--- src/rtl/spi.sv ---
// Loopback SPI: one mode-0, MSB-first master wired to one slave through internal SCLK/MOSI/CS_N.
// Optional macro SPI_CONTINUOUS_EN: IDLE always starts a transfer (back-to-back) instead of only on a data change.
module spi #(
  parameter int unsigned HALF_DIV = 1
) (
  input  logic       clk,
  input  logic       rst,
  input  logic [7:0] master_data_in,
  output logic [7:0] slave_data
);

  typedef enum logic [1:0] {
    IDLE = 2'd0,
    XFER = 2'd1,
    DONE = 2'd2
  } state_e;

  localparam int unsigned        DIV_W    = 3;
  localparam logic [DIV_W-1:0]   DIV_LAST = DIV_W'(HALF_DIV - 1);

  state_e           state_q, state_d;
  logic             sclk_q, sclk_d;
  logic             mosi_q, mosi_d;
  logic             cs_n_q, cs_n_d;
  logic [7:0]       tx_shift_q, tx_shift_d;
  logic [7:0]       last_sent_q, last_sent_d;
  logic [7:0]       rx_shift_q, rx_shift_d;
  logic [7:0]       slave_data_q, slave_data_d;
  logic [3:0]       bit_cnt_q, bit_cnt_d;
  logic [DIV_W-1:0] div_cnt_q, div_cnt_d;

  logic start_s;
  logic tick_s;
  logic sclk_rise_s;

`ifdef SPI_CONTINUOUS_EN
  assign start_s = 1'b1;
`else
  assign start_s = (master_data_in != last_sent_q);
`endif

  assign tick_s      = (state_q == XFER) && (div_cnt_q == DIV_LAST);
  assign sclk_rise_s = tick_s && !sclk_q;

  // Master FSM: trigger, SCLK divider, MOSI shifting and chip select.
  always_comb begin
    state_d     = state_q;
    sclk_d      = sclk_q;
    mosi_d      = mosi_q;
    cs_n_d      = cs_n_q;
    tx_shift_d  = tx_shift_q;
    last_sent_d = last_sent_q;
    bit_cnt_d   = bit_cnt_q;
    div_cnt_d   = div_cnt_q;
    case (state_q)
      IDLE: begin
        sclk_d    = 1'b0;
        div_cnt_d = {DIV_W{1'b0}};
        if (start_s) begin
          tx_shift_d  = master_data_in;
          last_sent_d = master_data_in;
          cs_n_d      = 1'b0;
          mosi_d      = master_data_in[7];
          bit_cnt_d   = 4'd0;
          state_d     = XFER;
        end else begin
          cs_n_d  = 1'b1;
          state_d = IDLE;
        end
      end
      XFER: begin
        // MOSI always mirrors the MSB of the shifter; only the falling edge advances it.
        mosi_d = tx_shift_q[7];
        if (tick_s) begin
          div_cnt_d = {DIV_W{1'b0}};
          sclk_d    = ~sclk_q;
          if (sclk_q) begin
            tx_shift_d = {tx_shift_q[6:0], 1'b0};
            mosi_d     = tx_shift_q[6];
            bit_cnt_d  = bit_cnt_q + 4'd1;
            if (bit_cnt_q == 4'd7) begin
              state_d = DONE;
            end else begin
              state_d = XFER;
            end
          end else begin
            state_d = XFER;
          end
        end else begin
          div_cnt_d = div_cnt_q + DIV_W'(1);
        end
      end
      DONE: begin
        cs_n_d  = 1'b1;
        sclk_d  = 1'b0;
        state_d = IDLE;
      end
      default: begin
        cs_n_d  = 1'b1;
        sclk_d  = 1'b0;
        state_d = IDLE;
      end
    endcase
  end

  // Slave: sample MOSI on SCLK rise, publish the whole byte only when the master reaches DONE.
  always_comb begin
    rx_shift_d   = rx_shift_q;
    slave_data_d = slave_data_q;
    if (sclk_rise_s && !cs_n_q) begin
      rx_shift_d = {rx_shift_q[6:0], mosi_q};
    end else begin
      rx_shift_d = rx_shift_q;
    end
    if (state_q == DONE) begin
      slave_data_d = rx_shift_q;
    end else begin
      slave_data_d = slave_data_q;
    end
  end

  // State and datapath registers with synchronous reset.
  always_ff @(posedge clk) begin
    if (rst) begin
      state_q      <= IDLE;
      sclk_q       <= 1'b0;
      mosi_q       <= 1'b0;
      cs_n_q       <= 1'b1;
      tx_shift_q   <= 8'h00;
      last_sent_q  <= 8'h00;
      rx_shift_q   <= 8'h00;
      slave_data_q <= 8'h00;
      bit_cnt_q    <= 4'd0;
      div_cnt_q    <= {DIV_W{1'b0}};
    end else begin
      state_q      <= state_d;
      sclk_q       <= sclk_d;
      mosi_q       <= mosi_d;
      cs_n_q       <= cs_n_d;
      tx_shift_q   <= tx_shift_d;
      last_sent_q  <= last_sent_d;
      rx_shift_q   <= rx_shift_d;
      slave_data_q <= slave_data_d;
      bit_cnt_q    <= bit_cnt_d;
      div_cnt_q    <= div_cnt_d;
    end
  end

  assign slave_data = slave_data_q;

endmodule

--- config.mk ---
export PLATFORM = ihp-sg13g2
export DESIGN_NAME = spi
export DESIGN_NICKNAME = d
export VERILOG_FILES = /design/src/rtl/spi.sv
export SDC_FILE = /design/constraint.sdc
export NUM_CORES = 1
export LEC_CHECK = 0
export BUFFER_PORTS_ARGS = -buffer_cell sg13g2_buf_2
export CORE_MARGIN = 22
export CORE_UTILIZATION = 29
export CTS_CLUSTER_DIAMETER = 50
export DETAILED_ROUTE_END_ITERATION = 6
export MAX_ROUTING_LAYER = Metal4
export SYNTH_ARGS = -nofsm -noshare
export SYNTH_HDL_FRONTEND = slang
export SYNTH_SLANG_ARGS = --single-unit
--- constraint.sdc ---
create_clock -name clk -period 1.3 [get_ports clk]
set_clock_uncertainty 0.15 [all_clocks]
set_input_delay 0.13 -clock clk [delete_from_list [all_inputs] [get_ports clk]]
set_output_delay 0.13 -clock clk [all_outputs]
set_load 0.005 [all_outputs]
==> qor.csv, run 1 <==
metric,value,unit
drt_pass1_iterations,4,
sw_frac_of_total,0.1652,
end_kind,flip-flop,
synth_compound_area_frac,0.1281,
setup_viol,23,
drt_iter0_drc,127,
period_needed,1.377,ns
power_leakage,0.5415,µW
synthMuxAreaShare,0.004511,
finalCritPeriodShare,1.059,
remaining_drc_errors,0,
cts_tree,built,
via_per_inst,5.324,
synthFlopType,dfrbpq_1,
cpPeakStageDelay,0.20,ns
worstSetupPathType,reg2reg,
drv_fanout,0,
dp.cells,313,
synth-simple-area-share,0.2413,
ys_seq_area_frac,0.5359,
clockRootBuffer,buf_4,
crit_arrival,1.32,ns
syn_area,4023,µm²
io_pins,18,
numClockSinks,44,
rows,30,
clkTransAtPathRegs,0.05,ns
start_util,0.3016,
finalHoldViolCount,0,
crit_path_top_delay_cell,dfrbpq_2,
worstPathMaxFanout,6,
grt_pass1_vias,1917,
antenna_found_initial,0,
synth_common_cells,"52 x nand2_1, 44 x dfrbpq_1, 30 x a21oi_1",
synthToLayoutAreaGrowth,23.36,%
gr-total-overflow,0,
yosysTopAreaCellShare,0.5359,
multiInputGateArea,1684,µm²
failed_checks,negative setup slack,
via_count,1842,
synth_top_area_cell,dfrbpq_1,
synth_cell_types,32,
power_frac_seq,0.707,
cp_data_required_time,1.25,ns
die_area,26170,µm²
worstMarginPinSlew,0.2231,ns
final-max-slew-violation-count,0,
setup-tns-final,-1.009,ns
ff_latch_area,2161,µm²
pwr-share-clk,0.215,
grt_pass1_wl,11340,µm
hp-class,in2reg,
synth_xor_area_frac,0.03248,
synth_seq_cells,44,
layout_setup_ws,-0.07661,ns
place.gp.congestion,0.5658,
layout-drive-gt1-share,0.1503,
routed_wl,6813,µm
cts-htree-levels,3,
worstPathCellList,"xnor2_1, nand4_1, o21ai_1, buf_2, a221oi_1, nor3_1",
ys.warnings.count,1,
chipWidth,161.8,µm
wire_per_inst,19.69,µm
grt_max_degree,9,
die_h,161.8,µm
comb_power_share,0.078,
clk_path_buf_depth,2,
yosysMostFrequentCell,nand2_1,
finalInstanceArea,4962,µm²
clk_latency,0.24,ns
syn_inst,239,
maxCapViolations,0,
fill_cells,853,
status,"complete, but fails checks",
ant_nets,0,
avgSynthCellArea,16.83,µm²
fin_nets,354,
grt_use_total,0.05271,
synth_comb_area_leader,simple AND/OR/NAND/NOR gates,
rrSetupSlack,-0.08,ns
core_area,13340,µm²
path_delay_family,simple AND/OR/NAND/NOR gates,
wl_metal2,3790,µm
wl_metal4,160,µm
slew_headroom,0.9110,
cellInternalPower,2234,µW
dp_hpwl,4888,µm
ir_drop,4.728,mV
cp-start-kind,flip-flop,
rsz0062_at_grt,yes,
layout.cells.non_filler,346,
cp_num_buf_inv,1,
route.metal3.wl,2863,µm
nWellTaps,0,
cts_buffers,9,
power_density,539.5,nW/µm²
placed_area,4529,µm²
synth.area.top_cells,"dfrbpq_1 54%, nand2_1 9.4%, a21oi_1 6.8%",
antenna_cells,0,
final_core_util,0.3721,
io_buffers,17,
p_sw,442.2,µW
max_freq,726.4,MHz
[placed cells by master (no fill, tap or decap), types with 2 or more instances in the layout]
cell type	netlist	layout
nor2_1	6	5
tiehi	1	44
nand4_1	2	2
dfrbpq_2	0	3
a221oi_1	10	10
a21oi_1	30	25
a21oi_2	1	6
and2_1	9	9
buf_4	1	9
buf_1	10	34
nand2_1	52	47
a22oi_1	4	4
inv_1	5	9
buf_2	2	24
dfrbpq_1	44	41
nand3_1	5	5
nand2b_1	2	2
dlygate4sd3_1	0	8
nor2_2	1	2
nand2_2	0	5
nor2b_1	7	7
or2_1	3	3
nor3_1	19	19
nand3b_1	2	2
xnor2_1	9	9
and4_1	2	2
o21ai_1	3	3
[metrics by stage]
step,total power (µW),setup WS [ns],hold slack [ns]
2_1_floorplan,2043,0.1377,0.08576
3_3_place_gp,2083,-0.02509,0.1121
3_5_place_dp,2086,-0.06338,0.1262
4_1_cts,2686,-0.02753,0.001259
5_1_grt,2768,-0.2017,0.01170
6_report,2677,-0.07661,0.01567
[cell families after synthesis]
family,after synthesis
DFF,44
and+or+nand+nor,114
other,1
AOI/OAI and AO/OA,49
muxes,1
xor gates and xnor gates,9
buffers and inverters,21
[final timing paths]
| path | start | end | cells past startpoint |
|---|---|---|---|
| worst max-delay path | last_sent_q[5] | tx_shift_q[4] | 6 |
| worst min-delay path | master_data_in[1] | tx_shift_q[1] | 4 |
| worst max register to register | last_sent_q[5] | tx_shift_q[4] | 6 |
| worst min register to register | bit_cnt_q[3] | state_q[1] | 1 |
[state kept, by name, indices dropped and copies added (netlist names)]
name and cells:
mosi_q 1, div_cnt_q 3, last_sent_q 8, slave_data 8
cs_n_q 1, rx_shift_q 8, sclk_q 1, tx_shift_q 8
state_q 2, bit_cnt_q 4
[worst register-to-register path: stages, from the launching register on]
cell and delay [ns]:
dfrbpq_2 0.20, xnor2_1 0.13, nand4_1 0.20, o21ai_1 0.20, buf_2 0.16, a221oi_1 0.09, nor3_1 0.11
[power by group through the flow]
| stage | combinational, µW | clock, µW | sequential (µW) |
|---|---|---|---|
| after floorplan | 134 | 0 | 1910 |
| after global placement | 170 | 0 | 1910 |
| after detailed placement | 172 | 0 | 1910 |
| after CTS | 200 | 596 | 1890 |
| after global routing | 236 | 639 | 1890 |
| final | 210 | 574 | 1890 |
[routing by layer]
metal | GRT usage | part of all wire | vias up
Metal5 | - | 0 | -
Metal4 | 0 | 0.023 | 0
Metal3 | 0.05904 | 0.42 | 20
Metal2 | 0.09716 | 0.56 | 797
Metal1 | - | - | 1025
[area by class of cell]
| cell class | instances | area share |
|---|---|---|
| multi-input combinational | 173 | 0.3393 |
| clock buffer | 9 | 0.02633 |
| timing repair buffer | 67 | 0.1247 |
| clock inverter | 4 | 0.004388 |
| sequential | 44 | 0.4355 |
| inverter | 5 | 0.005484 |
| tie | 44 | 0.06435 |
[timing repair]
item                                    CTS  global route
pin swaps                                13            12
endpoints found under the setup margin   18            31
setup buffers                             9             3
gates resized for setup                   8             9
endpoints found under the hold margin    10             0
hold buffers                              8             0
Power figures use the tool's default switching activity.
==> inputs of run 2 (changes only) <==
--- a/config.mk
+++ b/config.mk
@@ -11,6 +11,7 @@
 export CTS_CLUSTER_DIAMETER = 50
 export DETAILED_ROUTE_END_ITERATION = 6
 export MAX_ROUTING_LAYER = Metal4
+export PLACE_DENSITY_LB_ADDON = 0.2
 export SYNTH_ARGS = -nofsm -noshare
 export SYNTH_HDL_FRONTEND = slang
 export SYNTH_SLANG_ARGS = --single-unit
==> qor.csv, run 2 (synthesized netlist as in run 1, its figures left out) <==
metric,value,unit
status,"complete, but fails checks",
failed_checks,negative setup slack,
finalHoldViolCount,0,
routed_wl,7074,µm
layout-drive-gt1-share,0.1552,
pwr-share-clk,0.218,
max_freq,732.2,MHz
power_leakage,0.5380,µW
rows,30,
comb_power_share,0.080,
layout_setup_ws,-0.06567,ns
numClockSinks,44,
setup-tns-final,-0.6152,ns
grt_pass1_wl,11610,µm
power_frac_seq,0.703,
wire_per_inst,20.33,µm
clockRootBuffer,buf_4,
drv_fanout,0,
grt_use_total,0.05382,
dpl_worst_slack,-0.1016,ns
maxCapViolations,0,
remaining_drc_errors,0,
rr_worst_depth,7,
cts-htree-levels,3,
cts_buffers,9,
antenna_cells,0,
antenna_found_initial,0,
place.gp.congestion,0.5826,
io_pins,18,
placed_area,4596,µm²
fill_cells,864,
sw_frac_of_total,0.1691,
finalInstanceArea,4999,µm²
cellInternalPower,2238,µW
gr-total-overflow,0,
hp-class,in2reg,
worstSetupPathType,reg2reg,
rsz0062_at_grt,yes,
via_per_inst,5.259,
multiInputGateArea,1667,µm²
die_h,161.8,µm
cp-start-kind,flip-flop,
setup_viol,18,
clk_path_buf_depth,2,
ff_latch_area,2161,µm²
end_kind,flip-flop,
p_sw,455.4,µW
nWellTaps,0,
finalCritPeriodShare,1.051,
core_area,13340,µm²
via_count,1830,
cts_tree,built,
grt_pass1_vias,1975,
clk_latency,0.23,ns
layout.cells.non_filler,348,
worstPathMaxFanout,8,
crit_arrival,1.32,ns
drt_pass1_iterations,4,
ir_drop,12.80,mV
holdPathStages,3,
worstMarginPinSlew,0.1953,ns
chipWidth,161.8,µm
slew_headroom,0.9221,
dp_hpwl,5062,µm
fin_nets,356,
final-max-slew-violation-count,0,
final_common_cell,nand2_1,
cp_data_required_time,1.25,ns
die_area,26170,µm²
ant_nets,0,
grt_max_degree,9,
start_util,0.3016,
drt_iter0_drc,88,
power_density,538.8,nW/µm²
clkTransAtPathRegs,0.05,ns
period_needed,1.366,ns
io_buffers,17,
synthToLayoutAreaGrowth,24.27,%
final_cell_mix,"48 x nand2_1, 44 x tiehi, 41 x dfrbpq_1",
dp.cells,321,
[run 2: cell count changes in the layout (fill, tap and decap cells not counted), sizes merged]
cell / delta
buf: +5
dlygate4sd3: -3
[run 2: layout make-up]
| cell class | instances | share of cell area |
|---|---|---|
| Inverter | 5 | 0.005445 |
| Sequential cell | 44 | 0.4323 |
| Timing Repair Buffer | 69 | 0.1343 |
| Clock buffer | 9 | 0.02613 |
| Multi-Input combinational cell | 173 | 0.3336 |
| Clock inverter | 4 | 0.004356 |
| Tie cell | 44 | 0.06388 |
[run 2: worst paths after layout]
check | start | endpoint | slack [ns]
setup / recovery | last_sent_q[4] | last_sent_q[4] | -0.07
hold / removal | rst | cs_n_q | 0.007
setup reg to reg | last_sent_q[4] | last_sent_q[4] | -0.07
hold reg to reg | bit_cnt_q[3] | state_q[1] | 0.13
[run 2: timing repair]
item | CTS | global route
resized for setup | 6 | 9
hold buffers | 5 | 0
pin swaps | 13 | 18
endpoints found under the hold margin | 4 | 0
setup buffers | 6 | 4
setup endpoints to repair | 27 | 32
[run 2: through the flow]
| stage | power, µW | utilization | hold WS [ns] |
|---|---|---|---|
| 3_3_place_gp | 2095 | 0.3446 | 0.1196 |
| 2_1_floorplan | 2043 | - | 0.08576 |
| 6_report | 2693 | 0.3748 | 0.006621 |
| 3_5_place_dp | 2094 | 0.3446 | 0.1197 |
| 5_1_grt | 2807 | 0.3748 | 0.005192 |
| 4_1_cts | 2715 | 0.3703 | 0.0005745 |
[run 2: power groups by stage]
stage	sequential, µW	combinational, µW	clock [µW]
finish	1890	214	586
global route	1890	241	673
global placement	1910	180	0
detailed placement	1910	180	0
floorplan	1910	134	0
CTS	1890	203	623
[run 2: per-layer routing]
metal | routed length, µm | up-vias | track usage | share of wire
Metal3 | 3199 | 24 | 0.06505 | 0.45
Metal1 | - | 1028 | - | -
Metal5 | 0 | - | - | 0
Metal2 | 3739 | 778 | 0.09297 | 0.53
Metal4 | 135 | 0 | 0 | 0.019
[run 2: critical path, stage by stage, from the launching register on]
cell	delay, ns
dfrbpq_2	0.20
xnor2_1	0.11
nand4_1	0.20
o21ai_1	0.19
buf_4	0.17
buf_8	0.08
nand2_1	0.05
a21oi_1	0.08
==> inputs of run 3 (changes only) <==
--- a/config.mk
+++ b/config.mk
@@ -5,11 +5,11 @@
 export SDC_FILE = /design/constraint.sdc
 export NUM_CORES = 1
 export LEC_CHECK = 0
-export BUFFER_PORTS_ARGS = -buffer_cell sg13g2_buf_2
 export CORE_MARGIN = 22
 export CORE_UTILIZATION = 29
 export CTS_CLUSTER_DIAMETER = 50
 export DETAILED_ROUTE_END_ITERATION = 6
+export DONT_BUFFER_PORTS = 1
 export MAX_ROUTING_LAYER = Metal4
 export PLACE_DENSITY_LB_ADDON = 0.2
 export SYNTH_ARGS = -nofsm -noshare
==> qor.csv, run 3 (synthesized netlist as in run 1, its figures left out) <==
metric,value,unit
clk_path_buf_depth,2,
layout-drive-gt1-share,0.1250,
fin_nets,336,
worstPathMaxFanout,8,
cts_buffers,9,
cts-htree-levels,3,
dp.cells,292,
crit_path_top_delay_cell,dfrbpq_1,
antenna_cells,0,
grt_pass1_vias,1915,
setup_viol,11,
layout.cells.non_filler,328,
wire_per_inst,21.69,µm
dpl_worst_slack,-0.01030,ns
numClockSinks,44,
dp_hpwl,4772,µm
cellInternalPower,2234,µW
r2r-start,last_sent_q[1],
ant_nets,0,
nWellTaps,0,
ff_latch_area,2159,µm²
end_kind,flip-flop,
synthToLayoutAreaGrowth,21.83,%
place.gp.congestion,0.5816,
final_cell_mix,"45 x nand2_1, 44 x tiehi, 42 x dfrbpq_1",
antenna_found_initial,0,
clockRootBuffer,buf_4,
final-max-slew-violation-count,0,
period_needed,1.359,ns
cp_data_required_time,1.25,ns
clkTransAtPathRegs,0.05,ns
min_to,state_q[1],
rrSetupSlack,-0.06,ns
finalHoldViolCount,0,
grt_max_degree,44,
grt_pass1_wl,11570,µm
core_area,13340,µm²
final_core_util,0.3675,
final_common_cell,nand2_1,
io_buffers,0,
sw_frac_of_total,0.1678,
rr_worst_depth,6,
cp-start-kind,flip-flop,
ir_drop,6.284,mV
worstMarginPinSlew,0.2214,ns
rsz0062_at_grt,yes,
clk_latency,0.24,ns
failed_checks,"max-fanout violations, negative setup slack",
holdPathStages,1,
hp-class,reg2reg,
hp-start,bit_cnt_q[3],
status,"complete, but fails checks",
io_pins,18,
routed_wl,7113,µm
maxCapViolations,0,
layout_setup_ws,-0.05889,ns
p_sw,450.7,µW
die_area,26170,µm²
fill_cells,885,
chipWidth,161.8,µm
via_count,1811,
drv_fanout,1,
r2r-end,tx_shift_q[3],
slew_headroom,0.9117,
worstSetupPathType,reg2reg,
remaining_drc_errors,0,
gr-total-overflow,0,
placed_area,4344,µm²
pwr-share-clk,0.218,
die_h,161.8,µm
worstPathCellList,"xnor2_1, nand4_1, o21ai_1, buf_4, a221oi_1, nor3_1",
start_util,0.3016,
multiInputGateArea,1706,µm²
drt_pass1_iterations,4,
power_leakage,0.5402,µW
finalInstanceArea,4901,µm²
crit_arrival,1.31,ns
drt_iter0_drc,51,
via_per_inst,5.521,
power_frac_seq,0.704,
finalCritPeriodShare,1.045,
grt_use_total,0.05392,
max_freq,735.9,MHz
cpPeakStageDelay,0.21,ns
rows,30,
power_density,548.0,nW/µm²
comb_power_share,0.078,
cts_tree,built,
[run 3: per-stage QoR]
stage	setup TNS [ns]	hold slack [ns]	total power (µW)
floorplan	0	0.08576	2043
global placement	-0.07366	0.06329	2058
detailed placement	-0.02228	0.06645	2058
CTS	-0.009636	-0.1968	2656
global route	-2.649	0.1549	2792
finish	-0.3383	0.1305	2685
[run 3: final cells by class]
class | instances | share of cell area
clock buffers | 9 | 0.02666
clock inverters | 4 | 0.004443
inverters | 5 | 0.005554
multi-input cells | 173 | 0.3480
flip-flops and latches | 44 | 0.4406
tie cells | 44 | 0.06516
repair buffers | 49 | 0.1096
[run 3: worst max-delay path: cells and delay by family, from the launching register on]
| kind | cells | cell delay (ns) |
|---|---|---|
| xor gates and xnor gates | 1 | 0.12 |
| AOI/OAI and AO/OA | 2 | 0.28 |
| and+or+nand+nor | 2 | 0.28 |
| buffers and inverters | 1 | 0.18 |
| DFF | 1 | 0.21 |
[run 3: repair_timing]
action                     CTS  global route
hold buffers                 1            11
resized for setup            2            23
setup buffers                5             8
pin swaps                    2            25
setup endpoints to repair   10            32
hold endpoints to repair    44            43
[run 3: power groups by stage]
| stage | sequential, µW | combinational (µW) | clock, µW |
|---|---|---|---|
| 3_3_place_gp | 1910 | 144 | 0 |
| 3_5_place_dp | 1910 | 144 | 0 |
| 5_1_grt | 1890 | 233 | 668 |
| 2_1_floorplan | 1910 | 134 | 0 |
| 6_report | 1890 | 208 | 586 |
| 4_1_cts | 1890 | 151 | 617 |
[run 3: worst max-delay path by stage]
stage	slack [ns]	cells past startpoint	to	from
floorplan	0.14	7	bit_cnt_q[0]	last_sent_q[4]
global placement	-0.02	6	bit_cnt_q[2]	last_sent_q[7]
CTS	-0.01	6	tx_shift_q[3]	last_sent_q[5]
finish	-0.06	6	tx_shift_q[3]	last_sent_q[1]
detailed placement	-0.01	6	tx_shift_q[3]	last_sent_q[7]
global route	-0.18	6	tx_shift_q[3]	last_sent_q[1]
[run 3: metal layers]
| layer | track usage | routed length [µm] | vias up |
|---|---|---|---|
| Metal1 | - | - | 990 |
| Metal3 | 0.06491 | 3324 | 8 |
| Metal5 | - | 0 | - |
| Metal4 | 0 | 21 | 0 |
| Metal2 | 0.09349 | 3768 | 813 |
